--- src/rtl/fifo_burst_reader_pkg.sv ---
// Shared definitions for the FIFO burst reader: FSM state encoding,
// skid buffer size and the occupancy-counter width helper.
package fifo_burst_reader_pkg;

   typedef enum logic [1:0] {
      S_IDLE  = 2'd0,
      S_BURST = 2'd1,
      S_FLUSH = 2'd2
   } state_t;

   // Three entries cover the one-cycle FIFO read latency plus one beat of
   // slack, enough for one beat per clock with out_ready held high.
   localparam int SKID_DEPTH = 3;

   // Occupancy counters must represent 0..depth inclusive.
   function automatic int cnt_width(input int depth);
      return $clog2(depth) + 1;
   endfunction

endpackage

--- src/rtl/fifo_burst_reader_skid.sv ---
// In-order 3-entry register FIFO holding {last, data} beats between the
// FIFO read port and the output stream. Entry 0 is always the head, so
// the head only changes on a pop or on a push into an empty buffer.
module fifo_reader_skid
   import fifo_burst_reader_pkg::*;
#(
   parameter int W = 9
) (
   input  logic         clk,
   input  logic         rst,
   input  logic         push,
   input  logic [W-1:0] push_data,
   input  logic         pop,
   output logic [W-1:0] head,
   output logic [1:0]   occ,
   output logic         valid
);

   logic [W-1:0] mem [SKID_DEPTH];
   logic         do_push;
   logic         do_pop;
   logic [1:0]   wr_idx;

   assign valid   = (occ != 2'd0);
   assign do_pop  = pop && valid;
   // The reader never over-issues, but a push into a full buffer is
   // still dropped rather than corrupting the head.
   assign do_push = push && ((occ != 2'(SKID_DEPTH)) || do_pop);
   // Write slot is computed after the shift caused by a same-cycle pop.
   assign wr_idx  = occ - {1'b0, do_pop};
   assign head    = mem[0];

   // Shift-down storage with occupancy tracking
   always_ff @(posedge clk or posedge rst) begin
      if (rst) begin
         for (int i = 0; i < SKID_DEPTH; i++) mem[i] <= '0;
         occ <= 2'd0;
      end else begin
         if (do_pop) begin
            for (int i = 0; i < SKID_DEPTH - 1; i++) mem[i] <= mem[i+1];
         end
         // Later assignment wins over the shift for the written slot.
         if (do_push) begin
            case (wr_idx)
               2'd0:    mem[0] <= push_data;
               2'd1:    mem[1] <= push_data;
               default: mem[2] <= push_data;
            endcase
         end
         occ <= occ + {1'b0, do_push} - {1'b0, do_pop};
      end
   end

endmodule

--- src/rtl/fifo_burst_reader.sv ---
// Read-side master for the elastic FIFOs. Waits for a full burst (or a
// flush request with a short tail), drains exactly that many words with
// one-cycle read latency and presents them as a valid/ready stream with
// out_last on the final beat of each burst.
module fifo_burst_reader
   import fifo_burst_reader_pkg::*;
#(
   parameter int WIDTH = 8,
   parameter int DEPTH = 32,
   parameter int CNT_W = cnt_width(DEPTH),
   parameter int BURST = 4
) (
   input  logic             clk,
   input  logic             rst,
   input  logic             fifo_empty,
   input  logic [CNT_W-1:0] fifo_count,
   input  logic [WIDTH-1:0] fifo_data,
   output logic             fifo_rd_en,
   input  logic             flush,
   output logic [WIDTH-1:0] out_data,
   output logic             out_valid,
   input  logic             out_ready,
   output logic             out_last,
   output logic             busy
);

   localparam logic [CNT_W-1:0] BURST_C = CNT_W'(BURST);

   state_t           state;
   logic [CNT_W-1:0] beats_left;
   logic [CNT_W-1:0] total;
   logic [CNT_W-1:0] cap_cnt;
   logic             inflight;
   logic [1:0]       skid_occ;
   logic [WIDTH:0]   skid_head;
   logic             cap_last;
   logic             xfer_last;

   // Reads only go out when the skid buffer can absorb every word already
   // requested plus this one; out_ready is deliberately not in this path.
   assign fifo_rd_en = (state != S_IDLE) && (beats_left != '0) && !fifo_empty &&
                       (({1'b0, skid_occ} + {2'b00, inflight}) <= 3'(SKID_DEPTH - 1));

   // The word arriving now is beat number cap_cnt+1 of the burst.
   assign cap_last  = ((cap_cnt + CNT_W'(1)) == total);
   assign xfer_last = out_valid && out_ready && out_last;
   assign busy      = (state != S_IDLE);

   assign out_data  = skid_head[WIDTH-1:0];
   assign out_last  = skid_head[WIDTH];

   // Burst FSM: burst sizing in IDLE, read/capture counting while active
   always_ff @(posedge clk or posedge rst) begin
      if (rst) begin
         state      <= S_IDLE;
         beats_left <= '0;
         total      <= '0;
         cap_cnt    <= '0;
         inflight   <= 1'b0;
      end else begin
         inflight <= fifo_rd_en;
         case (state)
            S_IDLE: begin
               // No reads happen in IDLE, so fifo_count is exact here and
               // a full burst takes priority over a flush tail.
               if (fifo_count >= BURST_C) begin
                  state      <= S_BURST;
                  beats_left <= BURST_C;
                  total      <= BURST_C;
                  cap_cnt    <= '0;
               end else if (flush && (fifo_count != '0)) begin
                  state      <= S_FLUSH;
                  beats_left <= fifo_count;
                  total      <= fifo_count;
                  cap_cnt    <= '0;
               end
            end
            default: begin
               if (fifo_rd_en) beats_left <= beats_left - CNT_W'(1);
               if (inflight)   cap_cnt    <= cap_cnt + CNT_W'(1);
               if (xfer_last)  state      <= S_IDLE;
            end
         endcase
      end
   end

   fifo_reader_skid #(
      .W (WIDTH + 1)
   ) u_skid (
      .clk       (clk),
      .rst       (rst),
      .push      (inflight),
      .push_data ({cap_last, fifo_data}),
      .pop       (out_ready),
      .head      (skid_head),
      .occ       (skid_occ),
      .valid     (out_valid)
   );

endmodule

--- config.mk ---
export PLATFORM = asap7
export DESIGN_NAME = fifo_burst_reader
export DESIGN_NICKNAME = d
export VERILOG_FILES = /design/src/rtl/fifo_burst_reader_pkg.sv /design/src/rtl/fifo_burst_reader_skid.sv /design/src/rtl/fifo_burst_reader.sv
export SDC_FILE = /design/constraint.sdc
export NUM_CORES = 1
export LEC_CHECK = 0
export BUFFER_PORTS_ARGS = -buffer_cell BUFx2_ASAP7_75t_R
export CAP_MARGIN = 10
export CORE_AREA = 3 3 11.2 11.4
export CORNER = BC
export DETAILED_ROUTE_END_ITERATION = 6
export DIE_AREA = 0 0 14.2 14.4
export HOLD_SLACK_MARGIN = 5.0
export PLACE_DENSITY = 0.8
export SKIP_LAST_GASP = 1
export SLEW_MARGIN = 20
export SYNTH_ARGS = -nofsm -noshare
export SYNTH_HDL_FRONTEND = slang
export SYNTH_SLANG_ARGS = --single-unit
--- constraint.sdc ---
# times in ps, capacitances in fF
create_clock -name clk -period 230 [get_ports clk]
set_clock_uncertainty 10 [all_clocks]
set_input_delay 11.5 -clock clk [delete_from_list [all_inputs] [get_ports clk]]
set_output_delay 11.5 -clock clk [all_outputs]
set_load 5 [all_outputs]
== After elaboration in Yosys (flattened, before gate mapping) ==
Index checks and enable logic that the tools add are counted.

* Eq/ne operators: 4
* Reduce and logical (&&, ||, !) cells: 25
* Bitwise logic cells: 1
* Add/subtract/negate cells: 6
* Muxes and demuxes: 17
* $lt $le $gt $ge: 2

{| class="wikitable"
|+ Operator list
! operator !! number
|-
| 2-to-1 mux 6 bit || 8
|-
| 2-to-1 mux 27 bit || 1
|-
| 2-to-1 mux 9 bit || 3
|-
| 2-to-1 mux 18 bit || 1
|-
| nonzero test 2 bit || 6
|-
| nonzero test 6 bit || 2
|-
| AND reduction 2 bit || 5
|-
| 2-to-1 mux 2 bit || 4
|-
| logical AND 1 bit || 7
|-
| adder 6 x 1 -> 6 bit, second input constant || 1
|-
| == test 6 bit || 1
|-
| >= comparator 6 x 3 -> 1 bit, second input constant || 1
|-
| subtractor 6 x 1 -> 6 bit, second input constant || 1
|-
| zero test 2 bit || 2
|-
| subtractor 2 x 1 -> 2 bit || 2
|-
| adder 2 x 1 -> 3 bit || 1
|-
| <= comparator 3 x 2 -> 1 bit, second input constant || 1
|-
| != test 3 bit, second input constant || 1
|-
| adder 2 x 1 -> 2 bit || 1
|-
| == test 2 x 1 -> 1 bit, second input constant || 1
|-
| != test 2 bit, second input constant || 1
|-
| OR reduction 2 bit || 1
|-
| zero test 1 bit || 1
|-
| logical OR 1 bit || 1
|-
| inverter 1 bit || 1
|}

* Input bits: 19
* Word-level logic and storage cells: 64
* Output and inout bits: 12
* Flip-flop bits (word level): 50

== Depth between registers and ports, before layout ==
Gate-level depths: netlist of the first run.

* Depth after elaboration: 7
* Depth in mapped cells: 8
* Depth with buffers taken out: 6

== By module ==
A second synthesis of the first run with hierarchy kept.

* Cell total of the unflattened synthesis: 274
* Area total of the unflattened synthesis: 41.830 um^2

{| class="wikitable"
|+ Modules (own cells, without submodules)
! module !! instances !! area each (um^2) !! seq. area each (um^2) !! cells an instance
|-
| fifo_reader_skid || 1 || 25.807 || 10.993 || 166
|-
| fifo_burst_reader || 1 || 16.023 || 6.823 || 108
|}

== Worst setup path after synthesis of the first run ==
Ideal clock, no wire load.

* Kind: flip-flop to flip-flop
* Start: reg beats_left[2]
* End: reg beats_left[2]
* Path buffers: 1
* Data arrival time: 194.9 ps
* Data required time: 204.8 ps
* Setup slack: 9.9 ps
* Stages on the path, launching flop included: 7
* Cells stage by stage: DFFASRHQNx1 AND5x2 AOI211x1 OR2x2 BUFx6f OA21x2 AOI21x1

* Longest elaborated chain between the ends: 6
* Elaborated cells on any way between the ends: 9

{| class="wikitable"
|+ RTL lines
! what !! line !! RTL
|-
| start: declaration || fifo_burst_reader.sv:30 || <nowiki>logic [CNT_W-1:0] beats_left;</nowiki>
|-
| start signal: assignment || fifo_burst_reader.sv:73 || <nowiki>beats_left <= fifo_count;</nowiki>
|-
| start signal: assignment || fifo_burst_reader.sv:79 || <nowiki>if (fifo_rd_en) beats_left <= beats_left - CNT_W'(1);</nowiki>
|-
| nonzero test 6 bit || fifo_burst_reader.sv:41 || <nowiki>assign fifo_rd_en = (state != S_IDLE) && (beats_left != '0) && !fifo_empty &&</nowiki>
|-
| logical AND 1 bit (3 in a row) || fifo_burst_reader.sv:41 ||
|-
| via fifo_rd_en || fifo_burst_reader.sv:18 || <nowiki>output logic fifo_rd_en,</nowiki>
|-
| nonzero test 2 bit (no source line) || -- ||
|-
| AND reduction 2 bit (no source line) || -- ||
|}

The timed path passes the listed nets, and every way through them passes these cells. The select of a mux whose other input is x is not followed.
A chain may end at the register's enable or synchronous reset.

== Final worst setup path of the first run ==
* Start: reg beats_left[0]
* End: out fifo_rd_en

* Longest elaborated chain between the ends: 4

{| class="wikitable"
|+ RTL lines
! what !! line
|-
| nonzero test 6 bit || fifo_burst_reader.sv:41
|-
| logical AND 1 bit (3 in a row) || fifo_burst_reader.sv:41
|-
| end: declaration || fifo_burst_reader.sv:18
|}

No other way between the ends.

==> summary.md, run 1 <==
| Metric | Value |
|---|---|
| # DRC | `0` |
| CP endpoint kind | `output pin` |
| Drt first-iter violations | `136` |
| Fin crit period | `219 ps` |
| Clock Tree Buf Depth | `2` |
| Vias in the first global route | `2680` |
| Final setup vio count | `0` |
| First-pass GRT wire length | `1280 µm` |
| Cell area after synthesis | `38.5 µm²` |
| Starting density of the core | `58.3%` |
| Crit path DAT | `198 ps` |
| Status | `finished clean` |
| Multi-input logic area | `17.7 µm²` |
| Drt total wl | `777 µm` |
| Via count | `2823` |
| Slew Limit Fails | `0` |
| Via-to-Cell Ratio | `6.33` |
| Vert. Die Dim | `14.4 µm` |
| Slew @ Worst Pin | `114 ps` |
| Yosys reg bits | `47` |
| Root Buffer | `BUFx2` |
| Setup TNS | `0 ps` |
| TritonRoute pass-1 iters | `4` |
| CP Max Fanout | `6` |
| All-Layer GR Usage | `4.69%` |
| Ys flop type | `DFFASRHQNx1` |
| Final worst-path cycle share | `95.4%` |
| Width of the die | `14.2 µm` |
| DIE AREA | `204 µm²` |
| Min-Delay Path Class | `in2reg` |
| Layout Nets | `404` |
| Number of I/O port buffers | `30` |
| Mean Syn Cell Area | `0.145 µm²` |
| Unrepaired setup endpoints after global routing | `no` |
| CP max stage delay | `62 ps` |
| YS warnings | `1` |
| Remaining Overflow, GRT | `0` |
| Num CTS Buffers | `5` |
| WHS | `5.28 ps` |
| Placement Setup Slack | `23.2 ps` |
| Pwr Density | `37200 mW/mm²` |
| Worst-path cell chain | `AND5x2, AOI211x1, BUFx3, BUFx2` |
| Post-CTS Resized | `0` |
| CTS tree | `done` |
| Pleak | `23.1 nW` |
| Slowest CP cell | `DFFASRHQNx1` |
| Estimated wirelength of the detail-placed design | `540 µm` |
| Max-cap violations | `0` |
| Final Hold Viols | `0` |
| Worst setup SP type | `register` |
| Synthesis-to-finish area growth | `24.2%` |
| Io pins | `31` |
| Post-DRT Antenna Nets | `0` |
| Max Clk Rate | `4560 MHz` |
| Final worst slack | `10.7 ps` |
| M3 Wirelength | `404 µm` |
| Antenna cells | `0` |
| Commonest non-fill, non-tap cell in the layout | `BUFx2` |
| Layout cell share with drive strength beyond 1 | `39.9%` |
| Commonest non-fill, non-tap cells in the layout | `BUFx2 (84), DFFASRHQNx1 (47), TIEHIx1 (47)` |
| Register area | `17.8 µm²` |
| DR WL/cell | `1.74 µm` |
| Wire length on M4 | `89 µm` |
| Core area | `66.0 µm²` |
| Clk slew on worst S/H paths | `35 ps` |
| Site row count | `30` |
| Mapped Cells | `265` |
| Max VDD drop | `0.00729 V` |
| Sequential-to-total area share from yosys stat | `46.2%` |
| Netlist cell types | `28` |
| Post-Place Cells | `387` |
| Ys async rst share | `100%` |
| Sink Count | `47` |
| Max-Slew Margin vs Limit | `64.5%` |
| WL M2 | `261 µm` |
| Fill cells | `354` |
| H-tree depth | `2` |
| Worst skew pair latency | `43 ps` |
| WS Path Type | `reg2out` |
| Crit path required time | `209 ps` |
| Largest net degree at the start of global routing | `48` |
| Power, Total | `1.78 mW` |
| Final Non-Filler Cells | `446` |
| Routability congestion estimate from global placement | `0.518` |
-- per-layer routing --
metal / share of wire (%) / vias to the layer above / track usage, %
M1: - / 1095 / -
M2: 34 / 1589 / 9.33
M3: 52 / 122 / 9.91
M4: 11 / 17 / 2.21
M5: 2.8 / 0 / 1.22
M6: 0 / 0 / 0
M7: 0 / - / 0
-- cells by family (layout without fill, tap and decap cells) --
kind of cell / Yosys count / count (layout) / synth area share, %
flip-flops: 47 / 47 / 46.2
AO/OA/AOI/OAI: 93 / 93 / 26.7
XOR/XNOR: 5 / 5 / 2.08
other: 1 / 47 / 0.114
AND/OR/NAND/NOR: 70 / 70 / 17.1
buffers and inverters: 49 / 124 / 7.79
-- cell usage after synthesis, types with 7 or more instances --
cell type / count / area share [%]
BUFx2: 14 / 2.6
AOI211x1: 10 / 4.5
DFFASRHQNx1: 47 / 46
NAND2x1: 19 / 4.3
NOR2x1: 9 / 2.0
AND2x2: 15 / 3.4
AO21x1: 33 / 7.5
OA21x2: 15 / 4.0
OA211x2: 14 / 4.2
INVx1: 28 / 3.2
AO32x1: 7 / 2.1
AND3x1: 11 / 2.5
-- power by group --
group / total, mW / internal [mW] / switching (mW) / leakage [nW]
registers: 0.608 / 0.493 / 0.115 / 5.45
logic: 1.00 / 0.513 / 0.488 / 17.1
clock network: 0.173 / 0.0655 / 0.107 / 0.576
-- critical path, delay by kind of cell, from the launching register on --
kind / cells / cell delay [ps]
buf+inv: 2 / 41
simple gates: 1 / 32
flops: 1 / 62
compound gates: 1 / 19
-- timing repair --
| action | 4_1_cts | 5_1_grt |
|---|---|---|
| setup buffers | 0 | 2 |
| endpoints found under the setup margin | 0 | 1 |
| endpoints found under the hold margin | 83 | 0 |
| hold buffers | 49 | 0 |
-- cell type report --
| cell class | count | share of cell area, % |
|---|---|---|
| flip-flops and latches | 47 | 37.2 |
| multi-input cells | 168 | 36.9 |
| repair buffers | 87 | 13.6 |
| tie cells | 47 | 4.29 |
| well taps | 60 | 3.66 |
| inverters | 29 | 2.68 |
| clock buffers | 6 | 1.25 |
| clock inverters | 2 | 0.366 |
-- path summary, 6_finish.rpt --
kind | start | to | slack [ps] | cells past startpoint
setup / recovery | beats_left[0]$_DFFE_PP0P_ | fifo_rd_en | 11 | 4
hold / removal | fifo_data[1] | u_skid.mem[10]$_DFFE_PP0P_ | 5 | 5
setup reg to reg | inflight$_DFF_PP0_ | u_skid.mem[13]$_DFFE_PP0P_ | 23 | 6
hold reg to reg | beats_left[5]$_DFFE_PP0P_ | beats_left[5]$_DFFE_PP0P_ | 29 | 1
max in group asynchronous | rst | beats_left[0]$_DFFE_PP0P_ | 170 | 5
min in group asynchronous | rst | total[1]$_DFFE_PP0P_ | 7 | 5
-- metrics by stage --
step           area (µm²)  utilization, %
3_5_place_dp         43.3            65.5
6_report             47.9            72.5
2_1_floorplan        40.5               -
3_3_place_gp         43.3            65.5
5_1_grt              47.9            72.5
4_1_cts              47.6            72.1
-- sequential cells by signal, summed over array words and instances (netlist names) --
signal       cells
u_skid.occ       2
total            3
state            2
beats_left       6
inflight         1
u_skid.head      9
cap_cnt          6
u_skid.mem      18
(Power assumes the default switching activity.)
==> run 2, diff against run 1 <==
--- a/config.mk
+++ b/config.mk
@@ -5,14 +5,15 @@
 export SDC_FILE = /design/constraint.sdc
 export NUM_CORES = 1
 export LEC_CHECK = 0
+export ABC_AREA = 1
 export BUFFER_PORTS_ARGS = -buffer_cell BUFx2_ASAP7_75t_R
 export CAP_MARGIN = 10
-export CORE_AREA = 3 3 11.2 11.4
+export CORE_AREA = 3 3 11.5 11.7
 export CORNER = BC
 export DETAILED_ROUTE_END_ITERATION = 6
-export DIE_AREA = 0 0 14.2 14.4
+export DIE_AREA = 0 0 14.5 14.7
 export HOLD_SLACK_MARGIN = 5.0
-export PLACE_DENSITY = 0.8
+export PLACE_DENSITY = 0.79
 export SKIP_LAST_GASP = 1
 export SLEW_MARGIN = 20
 export SYNTH_ARGS = -nofsm -noshare
==> run 2 against run 1 <==
  * Cell count is 8.5% higher
  * Via count fell by 0.14%
  * Highest routed layer unchanged
  * Clock power fell by 14%
  * Design area up 5.8%
  * Wire length fell by 4.1%
==> summary.md, run 2 <==
| Metric | Value |
|---|---|
| Commonest non-fill, non-tap cell in the layout | `BUFx2` |
| Starting density of the core | `57.8% (-0.53 points)` |
| Mapped Cells | `295 (+11%)` |
| Site row count | `31 (+3.3%)` |
| Vias in the first global route | `2717 (+1.4%)` |
| Remaining Overflow, GRT | `0 (unchanged)` |
| Reg with most FFs | `u_skid.mem` |
| Routability congestion estimate from global placement | `0.546 (+5.4%)` |
| Netlist cell types | `27 (-3.6%)` |
| Wire length on M4 | `61 µm (-31%)` |
| Setup TNS | `0 ps (unchanged)` |
| WS Path Type | `reg2reg` |
| Via-to-Cell Ratio | `5.82 (-8.0%)` |
| CTS tree | `done` |
| Sequential-to-total area share from yosys stat | `43.7% (-2.5 points)` |
| CP endpoint kind | `register` |
| Max Clk Rate | `4500 MHz (-1.4%)` |
| Antenna cells | `0 (unchanged)` |
| Final core occ | `71.9% (-0.62 points)` |
| Final worst-path cycle share | `96.7% (+1.3 points)` |
| WHS | `6.35 ps (+1.07 ps)` |
| Num CTS Buffers | `5 (unchanged)` |
| Min-Delay Path Class | `in2async` |
| Final Hold Viols | `0 (unchanged)` |
| Width of the die | `14.5 µm (+2.1%)` |
| Synth top area share | `43.7% (-2.5 points)` |
| Fin area | `50.7 µm² (+5.8%)` |
| Power, Total | `1.86 mW (+4.2%)` |
| Drt total wl | `745 µm (-4.1%)` |
| CP Max Fanout | `9 (+3)` |
| M3 Wirelength | `367 µm (-9.2%)` |
| Clock Tree Buf Depth | `2 (unchanged)` |
| Crit path required time | `252 ps (+43 ps)` |
| Worst reg2reg path depth | `9 (+3)` |
| Largest net degree at the start of global routing | `48 (unchanged)` |
| Clk slew on worst S/H paths | `35 ps (about the same)` |
| Final setup vio count | `0 (unchanged)` |
| Max VDD drop | `0.00779 V (+6.8%)` |
| DR WL/cell | `1.54 µm (-12%)` |
| Pleak | `24.3 nW (+4.9%)` |
| Top cells by area, synth | `DFFASRHQNx1 (44%), NAND2x1 (8.8%), NOR2x1 (6.0%)` |
| Vert. Die Dim | `14.7 µm (+2.1%)` |
| Post-Place Cells | `423 (+9.3%)` |
| Ys flop type | `DFFASRHQNx1` |
| Drt first-iter violations | `96 (-29%)` |
| WL M2 | `271 µm (+3.8%)` |
| Mean Syn Cell Area | `0.138 µm² (-5.0%)` |
| Estimated wirelength of the detail-placed design | `543 µm (+0.54%)` |
| Worst setup SP type | `register` |
| Yosys top cell by area | `DFFASRHQNx1` |
| H-tree depth | `2 (unchanged)` |
| Max-Slew Margin vs Limit | `67.2% (+2.7 points)` |
| Slew Limit Fails | `0 (unchanged)` |
| Worst skew pair latency | `42 ps (about the same)` |
| Final worst slack | `7.56 ps (-3.10 ps)` |
| Slew @ Worst Pin | `105 ps (-8.59 ps)` |
| Pwr Density | `36600 mW/mm² (-1.6%)` |
| Via count | `2819 (-0.14%)` |
| Commonest non-fill, non-tap cells in the layout | `BUFx2 (84), DFFASRHQNx1 (47), TIEHIx1 (47)` |
| Yosys reg bits | `47 (unchanged)` |
| Layout cell share with drive strength beyond 1 | `32.5% (-7.4 points)` |
| Post-DRT Antenna Nets | `0 (unchanged)` |
| Area after DPL | `46.1 µm² (+6.5%)` |
| YS warnings | `1 (unchanged)` |
| # DRC | `0 (unchanged)` |
| DIE AREA | `213 µm² (+4.2%)` |
| Unrepaired setup endpoints after global routing | `no` |
| Status | `finished clean` |
| Placement Setup Slack | `22.3 ps (-0.920 ps)` |
| Sink Count | `47 (unchanged)` |
| Core area | `70.5 µm² (+6.8%)` |
| All-Layer GR Usage | `4.33% (-0.36 points)` |
| Cell area after synthesis | `40.8 µm² (+5.8%)` |
| Max FFs per register | `18 (unchanged)` |
| Fill cells | `371 (+4.8%)` |
| Ys async rst share | `100% (unchanged)` |
| Top cells by count, synth | `DFFASRHQNx1 (47), INVx1 (44), NAND2x1 (41)` |
| Number of I/O port buffers | `30 (unchanged)` |
| Final Non-Filler Cells | `484 (+8.5%)` |
| Synthesis-to-finish area growth | `24.3% (about the same)` |
| Io pins | `31 (unchanged)` |
| Max-cap violations | `0 (unchanged)` |
| Fin crit period | `222 ps (+3.10 ps)` |
| TritonRoute pass-1 iters | `3 (-1)` |
| Layout Nets | `440 (+8.9%)` |
| Root Buffer | `BUFx2` |
| First-pass GRT wire length | `1220 µm (-4.7%)` |
| Most common cell in the netlist | `DFFASRHQNx1` |
| Crit path DAT | `244 ps (+46 ps)` |
[run 2: cell count changes in the layout (fill, tap and decap cells not counted), moves of 14 or more]
cell     delta
NAND2x1    +22
NOR2x1     +19
INVx1      +16
NAND3x1    +14
OA211x2    -14
[run 2: what timing repair did]
| action | CTS | global route |
|---|---|---|
| pin swaps | 0 | 1 |
| endpoints found under the hold margin | 81 | 1 |
| setup endpoints to repair | 1 | 2 |
| gates resized for setup | 0 | 0 |
| hold buffers | 47 | 1 |
| setup buffers | 1 | 4 |
[run 2: metal layers]
metal | part of all wire [%] | vias up | GRT usage (%)
M1 | - | 1134 | -
M2 | 36 | 1524 | 8.85
M3 | 49 | 135 | 8.91
M4 | 8.2 | 26 | 1.31
M5 | 6.0 | 0 | 1.94
M6 | 0 | 0 | 0
M7 | 0 | - | 0
[run 2: cells by family (layout without fill, tap and decap cells)]
group	count (synthesis)	count (layout)	synth area share, %
and+or+nand+nor	104	104	26.1
xor gates and xnor gates	8	8	3.15
buffers and inverters	61	142	7.80
other	1	47	0.107
DFF	47	47	43.7
AOI/OAI and AO/OA	74	74	19.1
[run 2: final timing paths]
| path | from | end | slack, ps |
|---|---|---|---|
| worst max-delay path | u_skid.occ[0]$_DFF_PP0_ | u_skid.mem[16]$_DFFE_PP0P_ | 8 |
| worst min-delay path | rst | u_skid.head[1]$_DFFE_PP0P_ | 6 |
| worst max register to register | u_skid.occ[0]$_DFF_PP0_ | u_skid.mem[16]$_DFFE_PP0P_ | 8 |
| worst min register to register | beats_left[5]$_DFFE_PP0P_ | beats_left[5]$_DFFE_PP0P_ | 29 |
| max in group asynchronous | rst | beats_left[0]$_DFFE_PP0P_ | 170 |
| min in group clk | fifo_data[1] | u_skid.head[1]$_DFFE_PP0P_ | 7 |
[run 2: final cells by class]
| class | count | area (µm²) | share of cell area (%) |
|---|---|---|---|
| well taps | 62 | 1.81 | 3.57 |
| clock inverters | 2 | 0.190 | 0.374 |
| clock buffers | 6 | 0.437 | 0.863 |
| flip-flops and latches | 47 | 17.8 | 35.2 |
| multi-input cells | 186 | 19.7 | 38.9 |
| repair buffers | 87 | 6.47 | 12.8 |
| inverters | 47 | 2.16 | 4.26 |
| tie cells | 47 | 2.06 | 4.06 |
[run 2: power by group]
| group | leakage (nW) | switching (mW) | internal (mW) | total (mW) |
|---|---|---|---|---|
| Clock | 0.408 | 0.107 | 0.0423 | 0.149 |
| Sequential | 5.33 | 0.107 | 0.490 | 0.597 |
| Combinational | 18.5 | 0.606 | 0.503 | 1.11 |
[run 2: worst max-delay path, cell delays in order, from the launching register on]
cell and delay (ps):
DFFASRHQNx1 55, BUFx3 18, AND3x1 21, OR2x2 20, NAND2x2 14, INVx2 24
NAND2x1 9, BUFx2 16, NAND3x1 8, BUFx2 14
==> run 3, diff against run 2 <==
--- a/config.mk
+++ b/config.mk
@@ -8,12 +8,14 @@
 export ABC_AREA = 1
 export BUFFER_PORTS_ARGS = -buffer_cell BUFx2_ASAP7_75t_R
 export CAP_MARGIN = 10
-export CORE_AREA = 3 3 11.5 11.7
+export CELL_PAD_IN_SITES_DETAIL_PLACEMENT = 0
+export CELL_PAD_IN_SITES_GLOBAL_PLACEMENT = 1
+export CORE_AREA = 3 3 12.4 12.6
 export CORNER = BC
 export DETAILED_ROUTE_END_ITERATION = 6
-export DIE_AREA = 0 0 14.5 14.7
+export DIE_AREA = 0 0 15.4 15.6
 export HOLD_SLACK_MARGIN = 5.0
-export PLACE_DENSITY = 0.79
+export PLACE_DENSITY = 0.9
 export SKIP_LAST_GASP = 1
 export SLEW_MARGIN = 20
 export SYNTH_ARGS = -nofsm -noshare
==> run 3 against run 2 <==
  * Flip-flop and latch count unchanged
  * Non-clock buffer count down 4
  * Combinational power about the same
  * Wire length up 2.8%
  * Sequential share of layout area unchanged
  * Clock power up 17%
  * Sequential power up 1%
==> summary.md, run 3 (same netlist as run 2, synthesis figures left out) <==
| Metric | Value |
|---|---|
| Status | `finished clean` |
| Fill cells | `495 (+33%)` |
| Pwr Density | `37100 mW/mm² (+1.2%)` |
| Slew Limit Fails | `0 (unchanged)` |
| First-pass GRT wire length | `1300 µm (+6.6%)` |
| Sink Count | `47 (unchanged)` |
| Post-CTS Resized | `0 (unchanged)` |
| Unrepaired setup endpoints after global routing | `no` |
| Layout Nets | `436 (-0.91%)` |
| Worst skew pair latency | `40 ps (-2 ps)` |
| Remaining Overflow, GRT | `0 (unchanged)` |
| Largest net degree at the start of global routing | `48 (unchanged)` |
| M2 Use GR | `8.01% (-0.83 points)` |
| Antenna cells | `0 (unchanged)` |
| # DRC | `0 (unchanged)` |
| Max VDD drop | `0.00751 V (-3.6%)` |
| CP Max Fanout | `9 (unchanged)` |
| Synthesis-to-finish area growth | `24.3% (unchanged)` |
| Root Buffer | `BUFx2` |
| Final Hold Viols | `0 (unchanged)` |
| Via count | `2777 (-1.5%)` |
| DR WL/cell | `1.58 µm (+2.6%)` |
| Layout cell share with drive strength beyond 1 | `31.7% (-0.81 points)` |
| Max FFs per register | `18 (unchanged)` |
| GR M4 Demand/Resource | `1.40% (+0.095 points)` |
| Pleak | `24.1 nW (-0.54%)` |
| Commonest non-fill, non-tap cell in the layout | `BUFx2` |
| All-Layer GR Usage | `4.01% (-0.32 points)` |
| WL M2 | `269 µm (-0.74%)` |
| Fin crit period | `219 ps (-3.01 ps)` |
| M3 Wirelength | `390 µm (+6.3%)` |
| Worst setup SP type | `register` |
| Crit path required time | `209 ps (-43 ps)` |
| Min-Delay Path Class | `in2async` |
| Grt peak-use layer | `M3` |
| Slew @ Worst Pin | `125 ps (+19.9 ps)` |
| Setup TNS | `0 ps (unchanged)` |
| Io pins | `31 (unchanged)` |
| Drt total wl | `766 µm (+2.8%)` |
| Max-Slew Margin vs Limit | `61.0% (-6.2 points)` |
| Post-DRT Antenna Nets | `0 (unchanged)` |
| Commonest non-fill, non-tap cells in the layout | `BUFx2 (81), DFFASRHQNx1 (47), TIEHIx1 (47)` |
| WHS | `6.67 ps (+0.319 ps)` |
| Site row count | `34 (+9.7%)` |
| WS Path Type | `reg2out` |
| Number of I/O port buffers | `30 (unchanged)` |
| Wire length on M4 | `61 µm (unchanged)` |
| Drt first-iter violations | `29 (-70%)` |
| Width of the die | `15.4 µm (+6.2%)` |
| Reg with most FFs | `u_skid.mem` |
| Via-to-Cell Ratio | `5.73 (-1.7%)` |
| Final setup vio count | `0 (unchanged)` |
| Max-cap violations | `0 (unchanged)` |
| Routability congestion estimate from global placement | `0.532 (-2.5%)` |
| Clk slew on worst S/H paths | `31 ps (-5 ps)` |
| CP endpoint kind | `output pin` |
| DIE AREA | `240 µm² (+13%)` |
| Final worst-path cycle share | `95.4% (-1.3 points)` |
| Vias in the first global route | `2829 (+4.1%)` |
| Num CTS Buffers | `5 (unchanged)` |
| Core area | `85.8 µm² (+22%)` |
| Vert. Die Dim | `15.6 µm (+6.1%)` |
| Starting density of the core | `47.5% (-10 points)` |
| TritonRoute pass-1 iters | `4 (+1)` |
| GR Layer Usage M3 | `8.35% (-0.56 points)` |
| Max Clk Rate | `4560 MHz (+1.4%)` |
| Clock Tree Buf Depth | `2 (unchanged)` |
| H-tree depth | `2 (unchanged)` |
| Estimated wirelength of the detail-placed design | `578 µm (+6.5%)` |
| Crit path DAT | `198 ps (-46 ps)` |
| CTS tree | `done` |
## run 3: layer usage
layer  part of all wire [%]  vias up
M6                        0        0
M7                        0        -
M5                      5.9        0
M3                       51      110
M2                       35     1512
M4                      8.0       30
M1                        -     1125
## run 3: repair_timing
item                       4_1_cts  5_1_grt
pin swaps                        0        1
hold buffers                    46        0
setup endpoints to repair        1        1
hold endpoints to repair        81        0
setup buffers                    1        2
## run 3: where the power goes
group,internal (mW),total (mW),switching (mW)
sequential,0.490,0.603,0.112
combinational,0.500,1.10,0.601
clock,0.0787,0.174,0.0952
total,1.07,1.88,0.809
## run 3: worst max-delay path, cell delays in order (launching register included)
cell and delay, ps:
DFFASRHQNx1 53, NAND2x2 22, INVx6 11, NOR2x2 8, OA21x2 20, OAI21x1 11, INVx1 10, BUFx2 21
## run 3: cell type report
class / count / area [µm²] / share of cell area, %
tie cells: 47 / 2.06 / 4.06
clock buffers: 7 / 0.773 / 1.53
well taps: 68 / 1.98 / 3.91
flip-flops and latches: 47 / 17.8 / 35.2
multi-input cells: 186 / 19.7 / 38.9
inverters: 47 / 2.16 / 4.26
repair buffers: 83 / 6.15 / 12.1
## run 3: metrics by stage
stage / area, µm² / util [%] / total power, mW / instances / setup WS (ps)
after floorplan: 42.8 / - / 1.54 / 341 / 25.3
after global placement: 46.3 / 54.0 / 1.64 / 429 / 28.4
after detailed placement: 46.3 / 54.0 / 1.65 / 429 / 24.0
after CTS: 50.5 / 58.9 / 1.88 / 483 / 8.29
after global routing: 50.7 / 59.1 / 1.95 / 485 / 1.88
final: 50.7 / 59.1 / 1.88 / 485 / 10.6
## run 3: worst paths after layout
| path | startpoint | end | slack, ps | depth (start not counted) |
|---|---|---|---|---|
| setup / recovery | state[0]$_DFFE_PP0P_ | fifo_rd_en | 11 | 7 |
| hold / removal | rst | u_skid.head[7]$_DFFE_PP0P_ | 7 | 5 |
| setup reg to reg | u_skid.occ[1]$_DFF_PP0_ | u_skid.mem[15]$_DFFE_PP0P_ | 17 | 8 |
| hold reg to reg | beats_left[5]$_DFFE_PP0P_ | beats_left[5]$_DFFE_PP0P_ | 28 | 1 |
| max in group asynchronous | rst | beats_left[3]$_DFFE_PP0P_ | 162 | 5 |
| min in group clk | fifo_count[4] | total[2]$_DFFE_PP0P_ | 8 | 5 |
